==> src/rtl/csr_pkg.sv <==
// Shared definitions for the machine-mode CSR unit: addresses, op encodings, field positions.
// No logic; constants and one pure helper function.
// Build option referenced by users of this package: CSR_COUNTERS_EN.
package csr_pkg;

    // Machine-mode CSR addresses
    localparam logic [11:0] CSR_MSTATUS   = 12'h300;
    localparam logic [11:0] CSR_MISA      = 12'h301;
    localparam logic [11:0] CSR_MIE       = 12'h304;
    localparam logic [11:0] CSR_MTVEC     = 12'h305;
    localparam logic [11:0] CSR_MSCRATCH  = 12'h340;
    localparam logic [11:0] CSR_MEPC      = 12'h341;
    localparam logic [11:0] CSR_MCAUSE    = 12'h342;
    localparam logic [11:0] CSR_MTVAL     = 12'h343;
    localparam logic [11:0] CSR_MIP       = 12'h344;
    localparam logic [11:0] CSR_MHARTID   = 12'hF14;

    // Counter addresses (only decoded when CSR_COUNTERS_EN is defined)
    localparam logic [11:0] CSR_MCYCLE    = 12'hB00;
    localparam logic [11:0] CSR_MCYCLEH   = 12'hB80;
    localparam logic [11:0] CSR_MINSTRET  = 12'hB02;
    localparam logic [11:0] CSR_MINSTRETH = 12'hB82;
    localparam logic [11:0] CSR_CYCLE     = 12'hC00;
    localparam logic [11:0] CSR_CYCLEH    = 12'hC80;
    localparam logic [11:0] CSR_INSTRET   = 12'hC02;
    localparam logic [11:0] CSR_INSTRETH  = 12'hC82;

    // csr_op encodings
    typedef enum logic [1:0] {
        CSR_OP_NONE = 2'b00,
        CSR_OP_RW   = 2'b01,
        CSR_OP_RS   = 2'b10,
        CSR_OP_RC   = 2'b11
    } csr_op_e;

    // mstatus field positions
    localparam int MSTATUS_MIE    = 3;
    localparam int MSTATUS_MPIE   = 7;
    localparam int MSTATUS_MPP_LO = 11;
    localparam int MSTATUS_MPP_HI = 12;

    // Machine interrupt codes; also the bit positions in mie/mip
    localparam int IRQ_M_SOFT  = 3;
    localparam int IRQ_M_TIMER = 7;
    localparam int IRQ_M_EXT   = 11;

    // Spread a packed {ext, timer, sw} triple onto its mie/mip bit positions
    function automatic logic [11:0] irq_expand(input logic [2:0] v);
        logic [11:0] r;
        r = '0;
        r[IRQ_M_EXT]   = v[2];
        r[IRQ_M_TIMER] = v[1];
        r[IRQ_M_SOFT]  = v[0];
        return r;
    endfunction

endpackage

==> src/rtl/csr_counter64.sv <==
// 64-bit counter with increment enable and independent low/high half write enables.
// Latency: writes and increments visible one cycle after the enabling edge.
// No backpressure; a write to either half suppresses that cycle's increment entirely.
module csr_counter64 (
    input  logic        clk,
    input  logic        rst,
    input  logic        inc,
    input  logic        wr_lo,
    input  logic        wr_hi,
    input  logic [31:0] wdata_lo,
    input  logic [31:0] wdata_hi,
    output logic [63:0] count
);

    // Written halves take the new data, unwritten halves hold (no carry); otherwise count up and wrap
    always_ff @(posedge clk or posedge rst) begin
        if (rst) begin
            count <= '0;
        end else if (wr_lo || wr_hi) begin
            if (wr_lo) count[31:0]  <= wdata_lo;
            if (wr_hi) count[63:32] <= wdata_hi;
        end else if (inc) begin
            count <= count + 64'd1;
        end
    end

endmodule

==> src/rtl/csr_unit.sv <==
// Machine-mode CSR unit: CSRRW/RS/RC, trap entry/MRET state, interrupt latching, counters.
// Latency: reads and csr_illegal combinational; writes land at the next edge; irq_req two cycles after an irq line.
// No backpressure; coincident events resolve trap > mret > CSR write. Option: CSR_COUNTERS_EN adds mcycle/minstret.
module csr_unit
    import csr_pkg::*;
#(
    parameter int              XLEN        = 32,
    parameter logic [XLEN-1:0] MTVEC_RESET = '0,
    parameter logic [XLEN-1:0] HART_ID     = '0
) (
    input  logic            clk,
    input  logic            rst,
    input  logic            csr_valid,
    input  logic [1:0]      csr_op,
    input  logic [11:0]     csr_addr,
    input  logic [XLEN-1:0] csr_wdata,
    output logic [XLEN-1:0] csr_rdata,
    output logic            csr_illegal,
    input  logic            trap_valid,
    input  logic [XLEN-1:0] trap_cause,
    input  logic [XLEN-1:0] trap_pc,
    input  logic [XLEN-1:0] trap_tval,
    input  logic            mret_valid,
    input  logic            instret,
    input  logic            irq_ext,
    input  logic            irq_timer,
    input  logic            irq_sw,
    output logic            irq_req,
    output logic [XLEN-1:0] trap_target,
    output logic [XLEN-1:0] mepc_out
);

    localparam bit IS32 = (XLEN == 32);

    // Architectural state; mie/mip kept packed as {ext, timer, sw}
    logic            mie_bit;
    logic            mpie_bit;
    logic [2:0]      mie_q;
    logic [2:0]      mip_q;
    logic [XLEN-1:2] mtvec_base;
    logic            mtvec_vec;
    logic [XLEN-1:0] mscratch_q;
    logic [XLEN-1:2] mepc_q;
    logic [XLEN-1:0] mcause_q;
    logic [XLEN-1:0] mtval_q;
    logic            irq_req_q;

    csr_op_e         op;
    logic [XLEN-1:0] old_val;
    logic [XLEN-1:0] new_val;
    logic            impl;
    logic            ro;
    logic            wr_req;
    logic            wr_en;

    assign op = csr_op_e'(csr_op);

`ifdef CSR_COUNTERS_EN
    logic [63:0] cyc_cnt;
    logic [63:0] ins_cnt;
    logic        cyc_wr_lo;
    logic        cyc_wr_hi;
    logic        ins_wr_lo;
    logic        ins_wr_hi;

    // With XLEN=64 the low address covers both halves; with XLEN=32 the H addresses cover the top half
    assign cyc_wr_lo = wr_en && (csr_addr == CSR_MCYCLE);
    assign cyc_wr_hi = wr_en && (IS32 ? (csr_addr == CSR_MCYCLEH) : (csr_addr == CSR_MCYCLE));
    assign ins_wr_lo = wr_en && (csr_addr == CSR_MINSTRET);
    assign ins_wr_hi = wr_en && (IS32 ? (csr_addr == CSR_MINSTRETH) : (csr_addr == CSR_MINSTRET));

    csr_counter64 u_mcycle (
        .clk      (clk),
        .rst      (rst),
        .inc      (1'b1),
        .wr_lo    (cyc_wr_lo),
        .wr_hi    (cyc_wr_hi),
        .wdata_lo (new_val[31:0]),
        .wdata_hi (new_val[XLEN-1 -: 32]),
        .count    (cyc_cnt)
    );

    csr_counter64 u_minstret (
        .clk      (clk),
        .rst      (rst),
        .inc      (instret),
        .wr_lo    (ins_wr_lo),
        .wr_hi    (ins_wr_hi),
        .wdata_lo (new_val[31:0]),
        .wdata_hi (new_val[XLEN-1 -: 32]),
        .count    (ins_cnt)
    );
`else
    logic unused_instret;
    assign unused_instret = instret;
`endif

    // pc alignment bits and the cause bit shifted out by the vector scaling are never stored
    logic unused_bits;
    assign unused_bits = ^{trap_pc[1:0], trap_cause[XLEN-2]};

    // Address decode and read mux; unimplemented addresses read 0
    always_comb begin
        old_val = '0;
        impl    = 1'b1;
        case (csr_addr)
            CSR_MSTATUS: begin
                old_val[MSTATUS_MIE]                   = mie_bit;
                old_val[MSTATUS_MPIE]                  = mpie_bit;
                old_val[MSTATUS_MPP_HI:MSTATUS_MPP_LO] = 2'b11;
            end
            CSR_MISA:     old_val = '0;
            CSR_MIE:      old_val = XLEN'(irq_expand(mie_q));
            CSR_MTVEC:    old_val = {mtvec_base, 1'b0, mtvec_vec};
            CSR_MSCRATCH: old_val = mscratch_q;
            CSR_MEPC:     old_val = {mepc_q, 2'b00};
            CSR_MCAUSE:   old_val = mcause_q;
            CSR_MTVAL:    old_val = mtval_q;
            CSR_MIP:      old_val = XLEN'(irq_expand(mip_q));
            CSR_MHARTID:  old_val = HART_ID;
`ifdef CSR_COUNTERS_EN
            CSR_MCYCLE, CSR_CYCLE:     old_val = cyc_cnt[XLEN-1:0];
            CSR_MINSTRET, CSR_INSTRET: old_val = ins_cnt[XLEN-1:0];
            CSR_MCYCLEH, CSR_CYCLEH: begin
                if (IS32) old_val = XLEN'(cyc_cnt[63:32]);
                else      impl    = 1'b0;
            end
            CSR_MINSTRETH, CSR_INSTRETH: begin
                if (IS32) old_val = XLEN'(ins_cnt[63:32]);
                else      impl    = 1'b0;
            end
`endif
            default: impl = 1'b0;
        endcase
    end

    // Read-modify-write value for the addressed CSR
    always_comb begin
        new_val = old_val;
        case (op)
            CSR_OP_RW: new_val = csr_wdata;
            CSR_OP_RS: new_val = old_val | csr_wdata;
            CSR_OP_RC: new_val = old_val & ~csr_wdata;
            default:   new_val = old_val;
        endcase
    end

    // RS/RC with a zero operand are pure reads, so they are legal even on read-only CSRs
    assign ro          = (csr_addr[11:10] == 2'b11) || (csr_addr == CSR_MISA) || (csr_addr == CSR_MIP);
    assign wr_req      = (op == CSR_OP_RW) || (((op == CSR_OP_RS) || (op == CSR_OP_RC)) && (csr_wdata != '0));
    assign csr_illegal = csr_valid && (!impl || (wr_req && ro));
    assign wr_en       = csr_valid && wr_req && impl && !ro && !trap_valid && !mret_valid;
    assign csr_rdata   = csr_valid ? old_val : '0;

    // Trap entry, MRET and CSR writes, in that priority order
    always_ff @(posedge clk or posedge rst) begin
        if (rst) begin
            mie_bit    <= 1'b0;
            mpie_bit   <= 1'b0;
            mie_q      <= '0;
            mtvec_base <= MTVEC_RESET[XLEN-1:2];
            mtvec_vec  <= 1'b0;
            mscratch_q <= '0;
            mepc_q     <= '0;
            mcause_q   <= '0;
            mtval_q    <= '0;
        end else if (trap_valid) begin
            mepc_q   <= trap_pc[XLEN-1:2];
            mcause_q <= trap_cause;
            mtval_q  <= trap_tval;
            mpie_bit <= mie_bit;
            mie_bit  <= 1'b0;
        end else if (mret_valid) begin
            mie_bit  <= mpie_bit;
            mpie_bit <= 1'b1;
        end else if (wr_en) begin
            case (csr_addr)
                CSR_MSTATUS: begin
                    mie_bit  <= new_val[MSTATUS_MIE];
                    mpie_bit <= new_val[MSTATUS_MPIE];
                end
                CSR_MIE:      mie_q <= {new_val[IRQ_M_EXT], new_val[IRQ_M_TIMER], new_val[IRQ_M_SOFT]};
                CSR_MTVEC: begin
                    mtvec_base <= new_val[XLEN-1:2];
                    mtvec_vec  <= (new_val[1:0] == 2'b01);
                end
                CSR_MSCRATCH: mscratch_q <= new_val;
                CSR_MEPC:     mepc_q     <= new_val[XLEN-1:2];
                CSR_MCAUSE:   mcause_q   <= new_val;
                CSR_MTVAL:    mtval_q    <= new_val;
                default: ;
            endcase
        end
    end

    // Interrupt lines sampled into mip, then the enabled-pending request registered a cycle later
    always_ff @(posedge clk or posedge rst) begin
        if (rst) begin
            mip_q     <= '0;
            irq_req_q <= 1'b0;
        end else begin
            mip_q     <= {irq_ext, irq_timer, irq_sw};
            irq_req_q <= mie_bit && |(mie_q & mip_q);
        end
    end

    // Vectored mode offsets only interrupts; exceptions always go to the base
    always_comb begin
        trap_target = {mtvec_base, 2'b00};
        if (mtvec_vec && trap_cause[XLEN-1])
            trap_target = {mtvec_base, 2'b00} + {trap_cause[XLEN-3:0], 2'b00};
    end

    assign irq_req  = irq_req_q;
    assign mepc_out = {mepc_q, 2'b00};

endmodule

==> config.mk <==
export PLATFORM = asap7
export DESIGN_NAME = csr_unit
export DESIGN_NICKNAME = d
export VERILOG_FILES = /design/src/rtl/csr_pkg.sv /design/src/rtl/csr_counter64.sv /design/src/rtl/csr_unit.sv
export SDC_FILE = /design/constraint.sdc
export NUM_CORES = 1
export LEC_CHECK = 0
export BUFFER_PORTS_ARGS = -buffer_cell BUFx2_ASAP7_75t_R
export CAP_MARGIN = 15
export CORE_ASPECT_RATIO = 1.4
export CORE_MARGIN = 1
export CORE_UTILIZATION = 50
export CORNER = BC
export CTS_BUF_LIST = BUFx4_ASAP7_75t_R BUFx8_ASAP7_75t_R
export DETAILED_ROUTE_END_ITERATION = 16
export PLACE_DENSITY = 0.74
export SYNTH_ARGS = -nofsm -noshare
export SYNTH_HDL_FRONTEND = slang
export SYNTH_SLANG_ARGS = --single-unit
==> constraint.sdc <==
# times in ps, capacitances in fF
create_clock -name clk -period 420 [get_ports clk]
set_clock_uncertainty 15 [all_clocks]
set_input_delay 84 -clock clk [delete_from_list [all_inputs] [get_ports clk]]
set_output_delay 84 -clock clk [all_outputs]
set_load 2 [all_outputs]
; ---- Word level (Yosys, flattened, before mapping)
; Index checks and enable logic that the tools add are counted.
; W data, S select, Z words.
[totals]
output_inout_bits = 98
ff_bits = 166
[op_classes]
n_eq_ne = 16
reduce_logical = 35
add_sub_neg = 1
muxes = 31
bitwise_logic = 6
[ops]
columns = op, n
row1 = $mux W32, 10
row2 = $mux W30, 4
row3 = $eq A12 B10 Y1 const B, 9
row4 = $pmux W32 S3, 1
row5 = $pmux W19 S5, 1
row6 = $pmux W3 S5, 3
row7 = $add A32 B32 Y32, 1
row8 = $and A32 B32 Y32, 1
row9 = $not A32 Y32, 1
row10 = $or A32 B32 Y32, 1
row11 = $reduce_bool A32 Y1, 1
row12 = $pmux W1 S8, 2
row13 = $pmux W2 S8, 1
row14 = $eq A12 B12 Y1 const B, 1
row15 = $reduce_and A4 Y1, 3
row16 = $logic_and A1 B1 Y1, 10
row17 = $reduce_or A10 Y1, 1
row18 = $mux W1, 9
row19 = $reduce_and A3 Y1, 3
row20 = $reduce_bool A2 Y1, 4
row21 = $eq A2 B2 Y1 const B, 3
row22 = $reduce_bool A3 Y1, 2
row23 = $logic_or A1 B1 Y1, 5
row24 = $eq A2 B1 Y1 const B, 2
row25 = 6 further kinds, 10

; ---- Logic depth before layout (Yosys ltp)
; Gate-level depths: netlist of the first run.
[depth]
ltp_word = 12
mapped_depth = 12
mapped_depth_nobuf = 12

; ---- Least setup slack after synthesis of the first run
; No wires, ideal clock.
[synth_path]
kind = in2out
startpoint = input port csr_addr[4]
endpoint = output port csr_rdata[8]
t_arrival_ps = 299.8
required_ps = 321.0
path_slack_ps = 21.2
cell_stages = 10
path_cell_list = OR3x1 > OR4x1 > OR3x1 > BUFx6f > BUFx6f > BUFx3 > BUFx2 > BUFx2 > OA211x2 > NOR2x1
[synth_between]
elab_chain_cells = 3
word_cells_on_any_way = 7
[synth_lines]
columns = item, line_no
row1 = "start, declared", csr_unit.sv:15  ; input logic [11:0] csr_addr,
row2 = $eq A12 B10 Y1, csr_unit.sv:106  ; case (csr_addr)
row3 = $pmux W3 S5 *, csr_unit.sv:106
row4 = $mux W32 *, csr_unit.sv:153  ; assign csr_rdata = csr_valid ? old_val : '0;
row5 = "end, declared", csr_unit.sv:17  ; output logic [XLEN-1:0] csr_rdata,
; Mark *: on every way between the ends. The rest lies on a longest branch, timed or not.

; ---- Worst setup path after layout of the first run
[layout_path]
startpoint = register mtvec_base[2] (netlist name)
endpoint = output port trap_target[20]
[layout_between]
elab_chain_cells = 2
[layout_lines]
columns = item, line_no
row1 = "start, declared", csr_unit.sv:40  ; logic [XLEN-1:2] mtvec_base;
row2 = "start signal, assigned", csr_unit.sv:161  ; mtvec_base <= MTVEC_RESET[XLEN-1:2];
row3 = "start signal, assigned", csr_unit.sv:184  ; mtvec_base <= new_val[XLEN-1:2];
row4 = $add A32 B32 Y32, csr_unit.sv:211  ; trap_target = {mtvec_base, 2'b00} + {trap_cause[XLEN-3:0], 2'b00};
row5 = $mux W32, csr_unit.sv:210  ; if (mtvec_vec && trap_cause[XLEN-1])
row6 = "end, declared", csr_unit.sv:29  ; output logic [XLEN-1:0] trap_target,
; Every way passes these cells.

==> results of run 1 <==
[power by group]
group | internal, W | switching [W] | total [W]
Clock | 0.000244 | 0.000237 | 0.000482
Combinational | 0.000179 | 0.000195 | 0.000374
Sequential | 0.000498 | 0.0000391 | 0.000537
[repair_timing]
| item | in CTS | in global routing |
|---|---|---|
| gates resized for setup | 13 | 4 |
| setup endpoints to repair | 23 | 23 |
| setup buffers | 6 | 7 |
| pin swaps | 19 | 14 |
| gates cloned | 0 | 0 |
[path summary, 6_finish.rpt]
kind	startpoint	endpoint	slack [ps]	cells past startpoint
min reg2reg	mtval_q[3]	mtval_q[3]	24	1
min	irq_sw	mip_q[0]	14	1
max	mtvec_base[2]	trap_target[20]	-37	14
max in group asynchronous	rst	mcause_q[16]	238	3
min in group asynchronous	rst	mepc_q[6]	48	2
max reg2reg	mie_q[0]	mcause_q[3]	180	7
[worst max-delay path, stage by stage, from the launching register on]
cell         delay, ps
DFFASRHQNx1         44
INVx1               12
AND2x2              19
FAx1                19
INVx1               14
MAJx2               24
AOI211x1            24
OA31x2              30
OAI21x1             15
AOI22x1             24
BUFx3               18
OAI21x1             10
AO21x1              18
XNOR2x2             20
BUFx3               13
[flip-flops by register name, indices dropped and copies added, names as in the netlist]
register and count:
mtvec_vec 1, mpie_bit 1, mtvec_base 30, mscratch_q 32
mie_bit 1, mepc_q 30, mcause_q 32, mtval_q 32
irq_req 1, mie_q 3, mip_q 3
[per-stage QoR]
step	power, W	setup WS (ps)
3_3_place_gp	0.000912	-23.5
6_report	0.00139	-37.1
4_1_cts	0.00139	-40.7
2_1_floorplan	0.000822	8.94
5_1_grt	0.00143	-47.3
3_5_place_dp	0.000916	-26.8
[logic make-up after synthesis]
family / synth area share
simple gates: 0.205
xor+xnor: 0.0707
other cells: 0.000429
fa+ha+maj: 0.0119
compound gates: 0.325
flops: 0.308
buf+inv: 0.0783
[final cells by class]
cell class	count	area, sq um
repair buffers	332	26.7
fillers	2257	166
inverters	136	5.99
clock inverters	10	1.05
tie cells	170	7.44
flip-flops and latches	166	62.9
clock buffers	22	3.78
multi-input cells	1140	125
well taps	176	5.13
[Yosys cell counts, types with 3 or more instances]
master       number
OR4x1            18
XNOR2x2          85
AO221x1          11
DFFASRHQNx1     166
XOR2x2            5
OA22x2           60
BUFx2            84
BUFx3            12
OA21x2           87
AO22x2           11
OA211x2          82
AO21x2           44
INVx1           136
NOR2x1          108
AND3x1           54
AND2x4            4
OAI22x1          27
AO21x1          113
AND2x2           62
OAI21x1          17
OR3x1            24
AOI21x1          36
AO32x1           31
MAJx2            17
OR2x2            29
OA222x2           8
AND4x1            4
BUFx4f            5
AOI211x1          6
NAND2x1         151
BUFx6f           12
OR5x1             3
AOI22x1           8
AO22x1           20
[layer usage]
metal,vias up,share of wire
M7,-,0
M1,6129,-
M6,0,0.00098
M3,1562,0.50
M5,4,0.050
M2,9644,0.31
M4,233,0.14
==> metrics.txt, run 1 <==
hold_ws 14.5 ps; total gr overflow 0; htree depth 4; synthesized area about 200 sq um; worst hold path class input pin to register; Initial Util 0.505; Leakage between 100 and 150 nW; core area between 400 and 500 sq um; final core utilization 0.589; vias per inst between 8 and 9; fin crit period 457 ps; final setup vio count 17; Area contributors post-synth DFFASRHQNx1 31%, XNOR2x2 6.7%, NAND2x1 6.5%, AO21x1 4.8%, OA211x2 4.7%; iteration count of the initial detailed-routing pass 4; Startpoint Class register; Crit Path Max Fanout 4; Fin. Hold Viols 0; worst vdd ir roughly 2600 uV; most frequent cells in the layout 228 x BUFx2, 166 x DFFASRHQNx1, 166 x TIEHIx1; post-synth top area share 0.308; number of synthesized register bits between 150 and 200; drt total wl 6.10 mm; status finished with violations; CTS sink count roughly 170; Clock Path Buffers 2; critical path required time between 300 and 400 ps; Post-Synthesis Cells approximately 1.6k; Worst-Skew Late Latency 52 ps; synth unique cells 48; total die area between 400 and 500 sq um; most common cell after layout, fill and taps aside BUFx2; vias post-DR between 15k and 20k; root buffer selected by CTS BUFx8; post-route setup slack -37.1 ps; Post-Syn Area per Cell roughly 0.13 sq um; detailed placement HPWL approximately 4.6 mm; fraction of registers with async set/reset 1.00; Slew @ Worst Pin about 190 ps; failing checks negative setup slack; M2 usage 0.319; GP Congestion about 0.63; Final Cell Area around 240 sq um; vias in the first global route ~16k; Area growth syn-to-layout 16.7%; Max Slew Vio Count 0; DP Area around 230 sq um; Slew Limit Headroom 0.405; wire per inst about 2.8 microns; CP endpoint kind output pin; Final Non-Filler Cells 2152; area leader, netlist DFFASRHQNx1; Worst EP arrival 358 ps; M4 usage 0.0377; maxcap violations 0; M2 WL approximately 1.9 mm; Global Route Usage Sum 0.147; Setup TNS Final -347 ps; first-pass GRT wire length 8.93 mm; clock buffer count from CTS 17; Die X 19.1 microns; Core Rows between 80 and 90; WL M3 a little over 3 mm; hold buffers post-CTS 0; Seq/Total Area, Yosys 0.308; final worst-path cycle share 1.09; iteration-0 DRC count of the detailed router about 450; Top-Level Pins ~250; largest net degree at the start of global routing between 60 and 70; Ys Warns 1; pwr dens a little under 6000 nW/um^2; placed cell count between 2k and 2.5k; Final ANT Viol Nets 0; DRC viols 0; Port Buffers 241; Die H between 20 and 30 microns; Fmax achieved about 2200 MHz; clock-pin slew on the worst setup and hold paths 17 ps; WS Path Type register to output pin; ANT cells 0; M4 routed WL roughly 870 microns; gr busiest metal M2; GR Layer Usage M3 0.307; CTS tree done; ys flop type DFFASRHQNx1; Total Nets Final about 2.1k; unrepaired setup endpoints after global routing true; fraction of layout cells with a size suffix above 1 0.442
Note: power is estimated with default switching activity, not from simulation.
==> run 2: changes to the inputs <==
==> constraint.sdc (replaced) <==
# times in ps, capacitances in fF
create_clock -name clk -period 420 [get_ports clk]
set_clock_uncertainty 15 [all_clocks]
set_input_delay 42 -clock clk [delete_from_list [all_inputs] [get_ports clk]]
set_output_delay 42 -clock clk [all_outputs]
set_load 2 [all_outputs]
==> run 2 against run 1 <==
  * The flow now finishes without violations
  * Count of clock-buffer cells in the layout down 4
  * Routed wire length down 0.95%
  * Critical path type unchanged
  * First-iteration DRC count up 8.0%
  * Cell area decreased by 0.25%
  * Largest power group unchanged
==> metrics.txt, run 2 (synthesis results as in run 1) <==
DRC viols 0 (unchanged); Worst EP arrival 360 ps (+2 ps); CTS tree done; M4 routed WL 829 microns (-4.9%); Global Route Usage Sum 0.146 (-0.000769); CP peak stage delay 44 ps (about the same); Crit Path Max Fanout 4 (unchanged); Final ANT Viol Nets 0 (unchanged); Core Rows 88 (unchanged); Startpoint Class register; Max Slew Vio Count 0 (unchanged); iteration-0 DRC count of the detailed router 484 (+8.0%); Fin. Hold Viols 0 (unchanged); Fillers 2224 (-1.5%); CP endpoint kind output pin; total die area 494 sq um (unchanged); Port Buffers 241 (unchanged); Fmax achieved 2400 MHz (+9.6%); Clock Path Buffers 2 (unchanged); wire per inst 2.79 microns (-1.6%); unrepaired setup endpoints after global routing true; Multi-input gate area 125 sq um (unchanged); fraction of layout cells with a size suffix above 1 0.444 (+0.00220); Die X 19.1 microns (unchanged); Leakage 142 nW (-2.7%); Total Nets Final 2130 (+0.71%); worst path cell trace INVx1, AND2x2, FAx1, INVx1, MAJx2, AOI211x1, OA31x2, OAI21x1, AOI22x1, OA211x2, AO21x1, XNOR2x2, BUFx3; core area 404 sq um (unchanged); final setup vio count 0 (-17); Die H 25.9 microns (unchanged); root buffer selected by CTS BUFx8; CP delay by family, top compound AO/OA/AOI/OAI gates; vias in the first global route 15.9k (+1.2%); CTS sink count 166 (unchanged); total gr overflow 0 (unchanged); detailed placement HPWL 4.42 mm (-4.8%); clock buffer count from CTS 17 (unchanged); most common cell after layout, fill and taps aside BUFx2; Initial Util 0.505 (unchanged); WL M3 2.98 mm (-2.0%); iteration count of the initial detailed-routing pass 4 (unchanged); first-pass GRT wire length 8.89 mm (-0.40%); Area growth syn-to-layout 16.4%; critical path required time 363 ps (+42 ps); Slew Limit Headroom 0.382 (-0.0228); htree depth 4 (unchanged); worst vdd ir 2730 uV (+5.0%); final core utilization 0.588 (-0.00148); largest net degree at the start of global routing 118 (+82%); most frequent cells in the layout 302 x BUFx2, 166 x DFFASRHQNx1, 166 x TIEHIx1; final worst-path cycle share 0.993 (-0.0954); vias per inst 8.08 (-1.1%); Worst-Skew Late Latency 52 ps (about the same); status completed; clock-pin slew on the worst setup and hold paths 15 ps (-2 ps); Top cell by count, worst path INVx1; Top Registers mcause_q x32, mscratch_q x32, mtval_q x32; maxcap violations 0 (unchanged); Top-Level Pins 249 (unchanged); WS Path Type register to output pin; GP Congestion 0.607 (-3.7%); Slew @ Worst Pin 198 ps (+7.31 ps); FF/Latch Area 62.9 sq um (unchanged); pwr dens 5810 nW/um^2 (-0.58%); Crit-path slowest cell DFFASRHQNx1; vias post-DR 17.5k (-0.40%); worst hold path class input pin to register; ANT cells 0 (unchanged); M2 WL 1.90 mm (+1.4%); fin crit period 417 ps (-40.1 ps); total power 0.00138 W (-0.83%); CP bufs+invs 3 (-1); drt total wl 6.04 mm (-0.95%)
-- run 2: changes by cell type in the layout (fill, tap and decap cells not counted), sizes merged --
cell     delta
BUF        +11
CKINVDC     -1
INV         +5
-- run 2: report_power, final --
part           internal, W  switching (W)  total (W)  leakage, nW
Clock             0.000213       0.000251   0.000464         3.62
Combinational     0.000184       0.000196   0.000381          119
Sequential        0.000497      0.0000389   0.000536         19.4
-- run 2: through the flow --
stage               setup TNS [ps]  setup slack (ps)  cells  cell area (sq um)  hold WS (ps)
floorplan                        0              50.9   1727                211          17.0
global placement                 0              40.1   2058                227          23.1
detailed placement               0              38.2   2058                227          22.9
CTS                         -0.194            -0.194   2162                237         0.146
global route                 -36.7             -8.12   2167                238         0.181
finish                           0              3.00   2167                238          2.34
-- run 2: final timing paths --
check | start | cells after the start | endpoint | slack (ps)
max in group asynchronous | rst | 4 | mtvec_base[6] | 266
min in group asynchronous | rst | 3 | mscratch_q[6] | 4
hold / removal | trap_pc[24] | 3 | mepc_q[24] | 2
hold reg to reg | mtval_q[7] | 1 | mtval_q[7] | 23
setup reg to reg | mscratch_q[12] | 8 | mepc_q[12] | 182
setup / recovery | mtvec_base[2] | 13 | trap_target[20] | 3
-- run 2: layout make-up --
cell class | count | share of cell area
Tap cell | 176 | 0.0216
Sequential cell | 166 | 0.265
Tie cell | 170 | 0.0313
Clock buffer | 18 | 0.0133
Timing Repair Buffer | 347 | 0.112
Inverter | 136 | 0.0252
Multi-Input combinational cell | 1140 | 0.527
Clock inverter | 14 | 0.00503
-- run 2: what timing repair did --
item | 4_1_cts | 5_1_grt
setup buffers | 6 | 4
pin swaps | 5 | 18
gates cloned | 0 | 0
endpoints found under the hold margin | 57 | 1
setup endpoints to repair | 13 | 9
resized for setup | 0 | 7
hold buffers | 66 | 1
-- run 2: layer usage --
layer	track usage	part of all wire
M2	0.316	0.31
M3	0.302	0.49
M4	0.0373	0.14
M5	0.0582	0.055
M6	0	0
M7	0	0
-- run 2: worst register-to-register path, delay by kind of cell (launching register included) --
family           cells  stage delay [ps]
AO/OA/AOI/OAI        6              127
flip-flops           1               49
AND/OR/NAND/NOR      2               32
